==> config.mk <==
export PLATFORM = asap7
export DESIGN_NAME = fifo_read_ctrl
export DESIGN_NICKNAME = d
export VERILOG_FILES = /design/src/rtl/fifo_pkg.sv /design/src/rtl/fifo_ptr.sv /design/src/rtl/fifo_read_ctrl.sv
export SDC_FILE = /design/constraint.sdc
export NUM_CORES = 1
export LEC_CHECK = 0
export ABC_CLOCK_PERIOD_IN_PS = 450
export BUFFER_PORTS_ARGS = -buffer_cell BUFx2_ASAP7_75t_R
export CORE_MARGIN = 0.75
export CORE_UTILIZATION = 39
export CORNER = BC
export CTS_BUF_LIST = BUFx4_ASAP7_75t_R BUFx8_ASAP7_75t_R BUFx16f_ASAP7_75t_R
export DETAILED_ROUTE_END_ITERATION = 10
export PLACE_DENSITY_LB_ADDON = 0.12
export SLEW_MARGIN = 15
export SYNTH_ARGS = -nofsm -noshare
export SYNTH_HDL_FRONTEND = slang
export SYNTH_SLANG_ARGS = --single-unit
==> constraint.sdc <==
# times in ps, capacitances in fF
create_clock -name clk -period 450 [get_ports clk]
set_clock_uncertainty 15 [all_clocks]
set_input_delay 67.5 -clock clk [delete_from_list [all_inputs] [get_ports clk]]
set_output_delay 67.5 -clock clk [all_outputs]
set_load 0.5 [all_outputs]
==> src/rtl/fifo_pkg.sv <==
// rtl/fifo_pkg.sv - shared pointer math and read-side state encoding for the fifo block
package fifo_pkg;

   // Default geometry; instances override ADDR_WIDTH and size their own pointers
   localparam int ADDR_WIDTH_DEF = 13;
   localparam int PTR_W          = ADDR_WIDTH_DEF + 1;

   // Pointer helpers take zero-extended pointers so one definition serves any width
   localparam int CALC_W = 32;

   localparam logic ST_EMPTY = 1'b0;
   localparam logic ST_FULL  = 1'b1;

   typedef enum logic {
      S_EMPTY = ST_EMPTY,
      S_FULL  = ST_FULL
   } rd_state_t;

   // Same pointer value (including wrap bit) means nothing stored
   function automatic logic ptr_empty(input logic [CALC_W-1:0] w, input logic [CALC_W-1:0] r);
      return w == r;
   endfunction

   // Full when the pointers differ only in the wrap bit at position aw
   function automatic logic ptr_full(input logic [CALC_W-1:0] w, input logic [CALC_W-1:0] r,
                                     input int aw);
      return (w ^ r) == (CALC_W'(1) << aw);
   endfunction

   // Stored word count, modulo the pointer range of aw+1 bits
   function automatic logic [CALC_W-1:0] ptr_level(input logic [CALC_W-1:0] w,
                                                   input logic [CALC_W-1:0] r, input int aw);
      logic [CALC_W-1:0] mask;
      mask = (CALC_W'(1) << (aw + 1)) - CALC_W'(1);
      return (w - r) & mask;
   endfunction

endpackage

==> src/rtl/fifo_ptr.sv <==
// rtl/fifo_ptr.sv - wrapping pointer counter with increment enable and synchronous load
module fifo_ptr #(
   parameter int W = 14
) (
   input  logic         clk,
   input  logic         rst_n,
   input  logic         inc,
   input  logic         load,
   input  logic [W-1:0] load_val,
   output logic [W-1:0] ptr
);

   // Load wins over increment; the counter wraps naturally over W bits
   always_ff @(posedge clk or negedge rst_n) begin
      if (!rst_n) begin
         ptr <= '0;
      end else if (load) begin
         ptr <= load_val;
      end else if (inc) begin
         ptr <= ptr + W'(1);
      end
   end

endmodule

==> src/rtl/fifo_read_ctrl.sv <==
// rtl/fifo_read_ctrl.sv - fifo read side: RAM read pointer and registered valid/ready output
module fifo_read_ctrl
   import fifo_pkg::*;
#(
   parameter int DATA_WIDTH = 8,
   parameter int ADDR_WIDTH = 13
) (
   input  logic                  clk,
   input  logic                  rst_n,
   input  logic                  flush,
   input  logic [ADDR_WIDTH:0]   wr_ptr,
   output logic [ADDR_WIDTH:0]   rd_ptr,
   output logic [ADDR_WIDTH-1:0] ram_addr,
   output logic                  ram_oe,
   input  logic [DATA_WIDTH-1:0] ram_data,
   output logic                  m_valid,
   input  logic                  m_ready,
   output logic [DATA_WIDTH-1:0] m_data,
   output logic                  ram_empty,
   output logic [ADDR_WIDTH:0]   level
);

   localparam int PW = ADDR_WIDTH + 1;

   rd_state_t state;
   logic      fetch;
   logic      pop;

   assign ram_empty = ptr_empty(CALC_W'(wr_ptr), CALC_W'(rd_ptr));
   assign level     = PW'(ptr_level(CALC_W'(wr_ptr), CALC_W'(rd_ptr), ADDR_WIDTH));
   assign ram_addr  = rd_ptr[ADDR_WIDTH-1:0];

   // Output register can take a word when it is empty or being drained this cycle
   assign fetch  = (state == S_EMPTY) | m_ready;
   assign pop    = fetch & ~ram_empty & ~flush;
   assign ram_oe = pop;

   // Read pointer: flush jumps to the writer's pointer, a pop advances by one
   fifo_ptr #(
      .W(PW)
   ) u_rd_ptr (
      .clk      (clk),
      .rst_n    (rst_n),
      .inc      (pop),
      .load     (flush),
      .load_val (wr_ptr),
      .ptr      (rd_ptr)
   );

   // Output register FSM: EMPTY holds nothing, FULL holds a word awaiting acceptance
   always_ff @(posedge clk or negedge rst_n) begin
      if (!rst_n) begin
         state   <= S_EMPTY;
         m_valid <= 1'b0;
         m_data  <= '0;
      end else if (flush) begin
         state   <= S_EMPTY;
         m_valid <= 1'b0;
      end else if (pop) begin
         state   <= S_FULL;
         m_valid <= 1'b1;
         m_data  <= ram_data;
      end else if (fetch) begin
         state   <= S_EMPTY;
         m_valid <= 1'b0;
      end
   end

endmodule

==> results of run 1 <==
-- power by group through the flow --
stage	Clock, mW	Combinational, mW	Sequential [mW]
after CTS	0.0464	0.186	0.0935
after detailed placement	0	0.185	0.0952
after global placement	0	0.185	0.0951
after global routing	0.0483	0.194	0.0946
final	0.0457	0.185	0.0934
after floorplan	0	0.161	0.0801
-- logic make-up after synthesis --
kind of cell	after synthesis
compound gates	77
buf+inv	69
other cells	1
xor+xnor	39
fa+ha+maj	3
flops	23
simple gates	96
-- area by class of cell --
| cell class | count | area, sq um |
|---|---|---|
| fillers | 571 | 55.0 |
| multi-input cells | 215 | 26.5 |
| flip-flops and latches | 23 | 8.72 |
| repair buffers | 78 | 5.70 |
| well taps | 74 | 2.16 |
| inverters | 31 | 1.36 |
| tie cells | 23 | 1.01 |
| clock buffers | 4 | 0.408 |
-- per-layer routing --
metal / part of all wire / GRT usage / up-vias
M6: 0 / 0 / 0
M4: 0.055 / 0.0204 / 47
M3: 0.49 / 0.157 / 140
M2: 0.42 / 0.187 / 1714
M5: 0.032 / 0.0132 / 0
M7: 0 / 0 / -
M1: - / - / 1179
-- path summary, 6_finish.rpt --
check	slack, ps	to	depth (start not counted)
max	69	level[8]	8
min	20	m_data[7]$_DFFE_PN0P_	1
max reg2reg	141	u_rd_ptr.ptr[2]$_DFFE_PN0P_	5
min reg2reg	34	m_data[4]$_DFFE_PN0P_	2
max in group asynchronous	382	u_rd_ptr.ptr[2]$_DFFE_PN0P_	1
min in group clk	32	m_valid$_DFFE_PN0P_	3
-- worst max-delay path, delay by kind of cell, from the launching register on --
family / cells / cell delay [ps]
compound gates: 4 / 96
flops: 1 / 67
buf+inv: 2 / 43
fa+ha+maj: 1 / 27
xor+xnor: 1 / 24
-- through the flow --
| stage | total power, mW | hold slack, ps | cells |
|---|---|---|---|
| 2_1_floorplan | 0.241 | 33.1 | 330 |
| 3_5_place_dp | 0.280 | 34.0 | 444 |
| 3_3_place_gp | 0.280 | 34.1 | 444 |
| 5_1_grt | 0.336 | 21.4 | 448 |
| 6_report | 0.324 | 19.8 | 448 |
| 4_1_cts | 0.326 | 22.2 | 448 |
-- layout by cell type, fill, tap and decap left out, types with 11 or more instances in the layout --
cell type and instances:
OR2x2_ASAP7_75t_R 13, AND2x2_ASAP7_75t_R 18, OA21x2_ASAP7_75t_R 14, OR3x1_ASAP7_75t_R 15, AO21x1_ASAP7_75t_R 11, NOR2x1_ASAP7_75t_R 11, BUFx2_ASAP7_75t_R 77, TIEHIx1_ASAP7_75t_R 23
INVx1_ASAP7_75t_R 31, DFFASRHQNx1_ASAP7_75t_R 23, XNOR2x2_ASAP7_75t_R 26, XOR2x2_ASAP7_75t_R 13
-- flip-flops by register name, indices dropped and copies added (netlist names) --
register / flops
m_data: 8
m_valid: 1
u_rd_ptr.ptr: 14
==> results.md, run 1 <==
- Outcome: complete, no violations
- Clock tree from TritonCTS: built
- Routed wl M3: 427 microns
- Peak fanout along the critical path: 9
- Synthesized area per cell: 0.130 sq um
- Max-Cap Viols: 0
- Number of input and output port buffers inserted: 77
- Routed length per instance: 1.95 microns
- Total via count after detailed routing: 3080
- Fraction of the yosys area taken by sequential cells: 0.219
- Placer's final routability congestion estimate: 0.579
- Gates resized, CTS repair: 0
- Transition at the pin with the smallest max-transition slack: 151 ps
- Crit path top cell by count: OA31x2_ASAP7_75t_R
- Worst setup slack before clock tree synthesis: 115 ps
- Compound-Gate Fraction of Synth Area: 0.266
- Final layout net count: 402
- Sinks on Clock Net: 23
- Pwr dens: 7060 nW/um^2
- Number of placement rows: 37
- Htree depth: 1
- Remaining antenna violation count after routing: 0
- M4 WL: 48 microns
- Area share of the largest cell type after synthesis: 0.219
- Adder-cell share of the synthesized area: 0.0117
- Post-route setup slack: 68.9 ps
- Synth Register Bits: 23
- WS Path Type: register to output port
- Part of the cycle the worst path needs: 0.847
- Number of global-route vias before repair: 2897
- Antenna cell count: 0
- Setup crit start kind: register
- Number of ports placed on the die boundary: 78
- Number of warning messages in the yosys log: 1
- Clock tree root driver cell: BUFx4_ASAP7_75t_R
- Xor and xnor area share after synthesis: 0.157
- # hold bufs at CTS: 0
- Cells after synthesis: 308
- Critical path data arrival time: 299 ps
- Class of the tightest hold or removal check: input pin to async pin
- Critical Path, Cell by Cell: INVx1 > FAx1 > AO21x1 > AOI211x1 > OA31x2 > OA31x2 > XNOR2x2 > BUFx2
- Number of pins exceeding their max-slew limit in the final report: 0
- Main combinational cell family by area after synthesis: compound AO/OA/AOI/OAI gates
- Leakage power summed over all cells: 25.1 nW
- Switching power share of the total: 0.365
- Starting Density: 0.395
- Number of hold violations in the final report: 0
- Vias per cell: 6.88
- Fraction of power consumed by the clock network: 0.141
- Primary FF master, synth: DFFASRHQNx1_ASAP7_75t_R
- Sum of overflow across all layers after global routing: 0
- Slowest library cell on the worst path: DFFASRHQNx1_ASAP7_75t_R
- Drt first-iter violations: 49
- Die boundary width: 11.6 microns
- Clk buf depth: 2
- Source-to-sink clock delay at the later pin of the worst-skew pair: 40 ps
- Required time at the worst-slack endpoint: 368 ps
- Switching pwr: 118 uW
- Maximum number of pins on one net before global-route repair: 31
- Height of the chip: 11.6 microns
- Final Critical Period: 381 ps
- Aggregate routed wire length: 872 microns
- R2r startpoint: u_rd_ptr.ptr[5]$_DFFE_PN0P_
- Clock Pin Slew Worst Setup and Hold Paths: 19 ps
- Largest stage delay, worst path: 67 ps
- Post-Route Utilization: 0.455
- Nature of the critical path endpoint: output port
- Logic gate share of total power: 0.570
- Wire length of the first global-routing pass: 1.39 mm
- Post-route DRC: 0
- Overall die area: 135 sq um
- Total Negative Setup Slacks: 0 ps
- Critical path origin: u_rd_ptr.ptr[1]$_DFFE_PN0P_
- Synthesized cell area: 39.9 sq um
- Peak supply drop: 1.75 mV
- Internal power consumption: 206 uW
- Yosys top cell by area: DFFASRHQNx1_ASAP7_75t_R
- Final-report setup violation count: 0
- First-pass iteration count of the detailed router: 3
- Fraction of layout cells with a size suffix above 1: 0.513
- Synth area leaders: DFFASRHQNx1_ASAP7_75t_R, XNOR2x2_ASAP7_75t_R, XOR2x2_ASAP7_75t_R
- Leading post-synthesis cells by instance count: INVx1_ASAP7_75t_R, XNOR2x2_ASAP7_75t_R, DFFASRHQNx1_ASAP7_75t_R
- Sequential power share: 0.289
- Global-route usage over all layers: 0.0778
- Signed area change from the synthesized netlist to the final layout: 14.9%
- Post-route cell area: 45.9 sq um
- CTS Buf Count: 3
- RSZ-0062 raised after global routing: no
- Post-CTS setup-driven buffer insertion count: 0
- Core region area: 101 sq um
- Count of cell types in the netlist: 39
- Routed M2 length: 367 microns
- Count leader, synth: INVx1_ASAP7_75t_R
- Async S/R FF share, synth: 1.00
- FMAX: 2.62 GHz
- Slew headroom: 0.528
- Half-perimeter wire length of the detailed placement result: 669 microns
- Placed inst area: 45.4 sq um
- Post-synthesis share of cell area spent on and, or, nand and nor gates: 0.230
Note: power is estimated with default switching activity, not from simulation.
==> inputs of run 2 (changes only) <==
Settings changed: ABC_CLOCK_PERIOD_IN_PS 450 to 330.
Clock period 450 ps to 330 ps, I/O delays scaled along.
==> results.md, run 2 (same netlist as run 1, synthesis figures left out) <==
- Outcome: complete, no violations (unchanged)
- First-pass iteration count of the detailed router: 3 (unchanged)
- Reg-to-reg critical path endpoint: u_rd_ptr.ptr[12]$_DFFE_PN0P_ (was u_rd_ptr.ptr[2]$_DFFE_PN0P_)
- Aggregate routed wire length: 910 microns (was 872 microns)
- Number of pins exceeding their max-slew limit in the final report: 0 (unchanged)
- Class of the tightest hold or removal check: input pin to async pin (unchanged)
- Switching pwr: 166 uW (was 118 uW)
- Placed inst area: 46.6 sq um (was 45.4 sq um)
- Total power draw: 450 uW (was 324 uW)
- Slew headroom: 0.740 (was 0.528)
- Post-route setup slack: 6.04 ps (was 68.9 ps)
- Htree depth: 1 (unchanged)
- Logic gate share of total power: 0.617 (was 0.570)
- Part of the cycle the worst path needs: 0.982
- Clock tree root driver cell: BUFx4_ASAP7_75t_R (unchanged)
- Final-report setup violation count: 0 (unchanged)
- WS Path Type: register to output port (unchanged)
- Switching power share of the total: 0.369 (was 0.365)
- Peak supply drop: 2.57 mV (was 1.75 mV)
- Total Negative Setup Slacks: 0 ps (unchanged)
- Nature of the critical path endpoint: output port (unchanged)
- Clock Pin Slew Worst Setup and Hold Paths: 20 ps (was 19 ps)
- Final instance count without filler cells: 465 (was 448)
- Required time at the worst-slack endpoint: 266 ps (was 368 ps)
- Number of placed instances, taps included: 456 (was 444)
- Max-Cap Viols: 0 (unchanged)
- Pwr dens: 9500 nW/um^2 (was 7060 nW/um^2)
- Most frequent cells in the layout: BUFx2_ASAP7_75t_R, INVx1_ASAP7_75t_R, XNOR2x2_ASAP7_75t_R (unchanged)
- Top flop regs: u_rd_ptr.ptr x14, m_data x8, m_valid x1 (unchanged)
- Sinks on Clock Net: 23 (unchanged)
- FMAX: 3.09 GHz
- Sum of overflow across all layers after global routing: 0 (unchanged)
- Post-route DRC: 0 (unchanged)
- Transition at the pin with the smallest max-transition slack: 83.3 ps (was 151 ps)
- Starting Density: 0.395 (unchanged)
- Setup crit start kind: register (unchanged)
- Die boundary width: 11.6 microns (unchanged)
- RSZ-0062 raised after global routing: no (unchanged)
- Fraction of power consumed by the clock network: 0.129 (was 0.141)
- Clock tree from TritonCTS: built (unchanged)
- Most common cell after layout, fill and taps aside: BUFx2_ASAP7_75t_R (unchanged)
- Wire length of the first global-routing pass: 1.46 mm (was 1.39 mm)
- Overall die area: 135 sq um (unchanged)
- Placer's final routability congestion estimate: 0.572 (was 0.579)
- Number of hold violations in the final report: 0 (unchanged)
- Sequential power share: 0.255 (was 0.289)
- Peak fanout along the critical path: 5 (was 9)
- Fraction of layout cells with a size suffix above 1: 0.537 (was 0.513)
- Fillers: 593 (was 571)
- Worst setup slack before clock tree synthesis: 33.1 ps (was 115 ps)
- Post-route cell area: 47.4 sq um (was 45.9 sq um)
- Routed length per instance: 1.96 microns (was 1.95 microns)
- Critical path origin: u_rd_ptr.ptr[7]$_DFFE_PN0P_ (was u_rd_ptr.ptr[1]$_DFFE_PN0P_)
- Slowest library cell on the worst path: DFFASRHQNx1_ASAP7_75t_R (unchanged)
- Slack of the worst reg-to-reg path: 65 ps (was 141 ps)
- Critical Path, Cell by Cell: XNOR2x2 > OR5x1 > OR5x1 > NAND2x1 > XNOR2x2 > BUFx2 (was INVx1 > FAx1 > AO21x1 > AOI211x1 > OA31x2 > OA31x2 > XNOR2x2 > BUFx2)
- Flip-flop count of the largest register, all copies and words added: 14 (unchanged)
- Source-to-sink clock delay at the later pin of the worst-skew pair: 40 ps (about the same)
- Half-perimeter wire length of the detailed placement result: 705 microns (was 669 microns)
- Internal power consumption: 284 uW (was 206 uW)
- Number of input and output port buffers inserted: 77 (unchanged)
- Signed area change from the synthesized netlist to the final layout: 18.7% (was 14.9%)
- Height of the chip: 11.6 microns (unchanged)
- Final Critical Period: 324 ps
- # hold bufs at CTS: 0 (unchanged)
- Global-route usage over all layers: 0.0819 (was 0.0778)
- CTS Buf Count: 3 (unchanged)
- Number of ports placed on the die boundary: 78 (unchanged)
- Antenna cell count: 0 (unchanged)
- Number of global-route vias before repair: 2976 (was 2897)
- Vias per cell: 6.79 (was 6.88)
- R2r startpoint: u_rd_ptr.ptr[3]$_DFFE_PN0P_ (was u_rd_ptr.ptr[5]$_DFFE_PN0P_)
- Most flop-heavy register: u_rd_ptr.ptr (unchanged)
- Maximum number of pins on one net before global-route repair: 30 (was 31)
- Critical path data arrival time: 259 ps (was 299 ps)
- Largest stage delay, worst path: 60 ps (was 67 ps)
- Drt first-iter violations: 52 (was 49)
- Worst r2r path cells: 6 (was 5)
- Number of placement rows: 37 (unchanged)
- Leakage power summed over all cells: 26.3 nW (was 25.1 nW)
- Post-route worst hold slack: 0.840 ps (was 19.8 ps)
- Core region area: 101 sq um (unchanged)
- Remaining antenna violation count after routing: 0 (unchanged)
- Final layout net count: 419 (was 402)
- Post-Route Utilization: 0.470 (was 0.455)
- Total via count after detailed routing: 3157 (was 3080)
- Clk buf depth: 2 (unchanged)
-- run 2: timing repair --
item,4_1_cts,5_1_grt
resized for setup,1,0
setup buffers,1,4
endpoints found under the setup margin,2,4
pin swaps,0,0
-- run 2: worst max path at each step --
stage          endpoint  slack, ps  cells past startpoint
6_report       level[9]          6                      6
3_5_place_dp   level[8]         33                      9
2_1_floorplan  level[8]         58                      8
4_1_cts          ram_oe          4                      6
5_1_grt        level[9]        0.4                      6
3_3_place_gp   level[8]         34                      9
-- run 2: worst max-delay path, delay by kind of cell, from the launching register on --
kind	cells	cell delay, ps
flip-flops	1	60
XOR/XNOR	2	58
AND/OR/NAND/NOR	3	86
buffers and inverters	1	13
-- run 2: metal layers --
layer	track usage	routed length, microns	vias to the layer above
M4	0.0213	53	47
M1	-	-	1213
M3	0.172	440	151
M5	0.0141	34	0
M2	0.189	382	1746
M6	0	0	0
M7	0	0	-
-- run 2: layout make-up --
class	count	area [sq um]	area share
Tie cell	23	1.01	0.0212
Timing Repair Buffer	95	7.25	0.153
Sequential cell	23	8.72	0.184
Clock buffer	3	0.306	0.00646
Inverter	31	1.37	0.0289
Multi-Input combinational cell	215	26.5	0.560
Tap cell	74	2.16	0.0456
Clock inverter	1	0.0583	0.00123
-- run 2: power by group through the flow --
stage	sequential (mW)	combinational, mW	clock (mW)
floorplan	0.109	0.219	0
global placement	0.118	0.273	0
detailed placement	0.118	0.273	0
CTS	0.116	0.275	0.0591
global route	0.116	0.291	0.0616
finish	0.115	0.278	0.0579
==> inputs of run 3 (changes only) <==
Settings changed: ABC_AREA set to 1, PLACE_DENSITY set to 0.62, PLACE_DENSITY_LB_ADDON 0.12 to not set.
==> results.md, run 3 <==
- R2r startpoint: u_rd_ptr.ptr[8]$_DFFE_PN0P_ (was u_rd_ptr.ptr[3]$_DFFE_PN0P_)
- Clock Pin Slew Worst Setup and Hold Paths: 20 ps (about the same)
- Core region area: 96.1 sq um (was 101 sq um)
- Cells after synthesis: 319 (was 308)
- Synthesized cell area: 38.5 sq um (was 39.9 sq um)
- Placer's final routability congestion estimate: 0.538 (was 0.572)
- Worst r2r path cells: 8 (was 6)
- Number of pins exceeding their max-slew limit in the final report: 0 (unchanged)
- Aggregate routed wire length: 714 microns (was 910 microns)
- Number of hold violations in the final report: 0 (unchanged)
- Leading post-synthesis cells by instance count: NAND2x1_ASAP7_75t_R, INVx1_ASAP7_75t_R, XOR2x2_ASAP7_75t_R (was INVx1_ASAP7_75t_R, XNOR2x2_ASAP7_75t_R, DFFASRHQNx1_ASAP7_75t_R)
- Leakage power summed over all cells: 25.9 nW (was 26.3 nW)
- WS Path Type: register to output port (unchanged)
- # hold bufs at CTS: 0 (unchanged)
- Clock tree from TritonCTS: built (unchanged)
- Post-Route Utilization: 0.471 (was 0.470)
- Final layout net count: 425 (was 419)
- FMAX: 3.26 GHz (was 3.09 GHz)
- Number of ports placed on the die boundary: 78 (unchanged)
- Fraction of the yosys area taken by sequential cells: 0.227 (was 0.219)
- Remaining antenna violation count after routing: 0 (unchanged)
- Vias per cell: 5.60 (was 6.79)
- Area taken by flip-flops and latches: 8.72 sq um (unchanged)
- Number of placement rows: 36 (was 37)
- Synthesized area per cell: 0.121 sq um (was 0.130 sq um)
- Area taken by multi-input logic gates: 25.5 sq um (was 26.5 sq um)
- Async S/R FF share, synth: 1.00 (unchanged)
- Htree depth: 1 (unchanged)
- Clk buf depth: 2 (unchanged)
- Most flop-heavy register: u_rd_ptr.ptr (unchanged)
- M4 WL: 48 microns (was 53 microns)
- Signed area change from the synthesized netlist to the final layout: 17.6% (was 18.7%)
- Post-CTS setup-driven buffer insertion count: 0 (was 1)
- Most common cell after layout, fill and taps aside: BUFx2_ASAP7_75t_R (unchanged)
- Top flop regs: u_rd_ptr.ptr x14, m_data x8, m_valid x1 (unchanged)
- Setup crit start kind: register (unchanged)
- Area share of the largest cell type after synthesis: 0.227 (was 0.219)
- Routed length per instance: 1.52 microns (was 1.96 microns)
- Peak fanout along the critical path: 6 (was 5)
- Height of the chip: 11.4 microns (was 11.6 microns)
- Total Negative Setup Slacks: 0 ps (unchanged)
- First-pass iteration count of the detailed router: 2 (was 3)
- Routed wl M3: 326 microns (was 440 microns)
- Critical path data arrival time: 242 ps (was 259 ps)
- Number of warning messages in the yosys log: 1 (unchanged)
- Die boundary width: 11.4 microns (was 11.6 microns)
- Final Critical Period: 306 ps (was 324 ps)
- Number of input and output port buffers inserted: 77 (unchanged)
- Antenna cell count: 0 (unchanged)
- Class of the tightest hold or removal check: input pin to async pin (unchanged)
- Synth area leaders: DFFASRHQNx1_ASAP7_75t_R, NAND2x1_ASAP7_75t_R, XOR2x2_ASAP7_75t_R (was DFFASRHQNx1_ASAP7_75t_R, XNOR2x2_ASAP7_75t_R, XOR2x2_ASAP7_75t_R)
- Nature of the critical path endpoint: output port (unchanged)
- Source-to-sink clock delay at the later pin of the worst-skew pair: 41 ps (was 40 ps)
- Reg-to-reg critical path endpoint: u_rd_ptr.ptr[1]$_DFFE_PN0P_ (was u_rd_ptr.ptr[12]$_DFFE_PN0P_)
- Slack of the worst reg-to-reg path: 67 ps (was 65 ps)
- Peak supply drop: 2.68 mV (was 2.57 mV)
- Wire length of the first global-routing pass: 1.18 mm (was 1.46 mm)
- Max-Cap Viols: 0 (unchanged)
- Yosys top cell by area: DFFASRHQNx1_ASAP7_75t_R (unchanged)
- Count leader, synth: NAND2x1_ASAP7_75t_R (was INVx1_ASAP7_75t_R)
- Flip-flop count of the largest register, all copies and words added: 14 (unchanged)
- Routed M2 length: 301 microns (was 382 microns)
- RSZ-0062 raised after global routing: no (unchanged)
- Primary FF master, synth: DFFASRHQNx1_ASAP7_75t_R (unchanged)
- CTS Buf Count: 3 (unchanged)
- Fraction of layout cells with a size suffix above 1: 0.413 (was 0.537)
- Required time at the worst-slack endpoint: 266 ps (about the same)
- Half-perimeter wire length of the detailed placement result: 611 microns (was 705 microns)
- Final-report setup violation count: 0 (unchanged)
- Fillers: 592 (was 593)
- Post-route worst hold slack: 0.479 ps (was 0.840 ps)
- Part of the cycle the worst path needs: 0.929 (was 0.982)
- Global-route usage over all layers: 0.0678 (was 0.0819)
- Synth Register Bits: 23 (unchanged)
- Sum of overflow across all layers after global routing: 0 (unchanged)
- Total via count after detailed routing: 2625 (was 3157)
- Overall die area: 131 sq um (was 135 sq um)
- Sinks on Clock Net: 23 (unchanged)
- Clock tree root driver cell: BUFx4_ASAP7_75t_R (unchanged)
- Transition at the pin with the smallest max-transition slack: 101 ps (was 83.3 ps)
- Pwr dens: 10800 nW/um^2 (was 9500 nW/um^2)
- Starting Density: 0.401 (was 0.395)
- Most frequent cells in the layout: BUFx2_ASAP7_75t_R, NAND2x1_ASAP7_75t_R, INVx1_ASAP7_75t_R (was BUFx2_ASAP7_75t_R, INVx1_ASAP7_75t_R, XNOR2x2_ASAP7_75t_R)
- Post-route DRC: 0 (unchanged)
- Drt first-iter violations: 21 (was 52)
- Gates resized, CTS repair: 0 (was 1)
- Number of global-route vias before repair: 2619 (was 2976)
- Worst setup slack before clock tree synthesis: 66.1 ps (was 33.1 ps)
- Slew headroom: 0.684 (was 0.740)
- Post-route setup slack: 23.5 ps (was 6.04 ps)
- Count of cell types in the netlist: 27 (was 39)
- Maximum number of pins on one net before global-route repair: 24 (was 30)
- Outcome: complete, no violations (unchanged)
[run 3: cell count changes in the layout (fill, tap and decap cells not counted), sizes merged, moves of 15 or more]
| cell | delta |
|---|---|
| XOR2 | +23 |
| OR3 | -15 |
| NAND2 | +65 |
| OAI21 | +22 |
| BUF | -15 |
| NOR2 | +19 |
| XNOR2 | -17 |
[run 3: cell type report]
type | instances | share of cell area
timing repair buffer | 80 | 0.130
clock buffer | 3 | 0.00677
sequential | 23 | 0.193
tap | 72 | 0.0464
tie | 23 | 0.0222
multi-input combinational | 229 | 0.563
inverter | 38 | 0.0370
clock inverter | 1 | 0.00193
[run 3: power by group]
part	total (mW)	switching, mW	internal (mW)
logic	0.306	0.143	0.163
clock network	0.0602	0.0362	0.0239
registers	0.123	0.0209	0.102
[run 3: worst max path at each step]
stage	end	depth (start not counted)	slack [ps]	from
5_1_grt	level[12]	9	13	u_rd_ptr.ptr[1]$_DFFE_PN0P_
4_1_cts	level[13]	8	22	u_rd_ptr.ptr[4]$_DFFE_PN0P_
2_1_floorplan	level[12]	8	87	wr_ptr[0]
6_report	level[11]	8	24	u_rd_ptr.ptr[5]$_DFFE_PN0P_
3_5_place_dp	level[13]	10	66	wr_ptr[10]
3_3_place_gp	level[13]	9	67	wr_ptr[5]
[run 3: routing by layer]
layer	vias to the layer above	part of all wire	track usage
M6	0	0	0
M7	-	0	0
M4	44	0.067	0.0208
M1	1087	-	-
M5	0	0.053	0.0281
M2	1376	0.42	0.156
M3	118	0.46	0.128
[run 3: through the flow]
step	instances	instance area, sq um	power (mW)
CTS	469	45.3	0.494
global placement	465	44.9	0.432
global route	469	45.3	0.511
detailed placement	465	44.9	0.434
floorplan	341	39.4	0.369
finish	469	45.3	0.488
[run 3: logic make-up (layout without fill, tap and decap cells)]
family / count (synthesis) / count (layout) / synth area share
adders and majority gates: 4 / 4 / 0.0155
AOI/OAI and AO/OA: 61 / 61 / 0.175
xor gates and xnor gates: 45 / 45 / 0.188
other: 1 / 23 / 0.00114
and+or+nand+nor: 119 / 119 / 0.283
DFF: 23 / 23 / 0.227
buffers and inverters: 66 / 122 / 0.110
[run 3: worst max-delay path, cell delays in order, from the launching register on]
cell and delay (ps):
DFFASRHQNx1_ASAP7_75t_R 63, XOR2x2_ASAP7_75t_R 36, NAND2x1_ASAP7_75t_R 18, NOR2x1_ASAP7_75t_R 11, NAND2x1_ASAP7_75t_R 14, AOI21x1_ASAP7_75t_R 11, NOR2x1_ASAP7_75t_R 9, XOR2x2_ASAP7_75t_R 24
BUFx2_ASAP7_75t_R 12
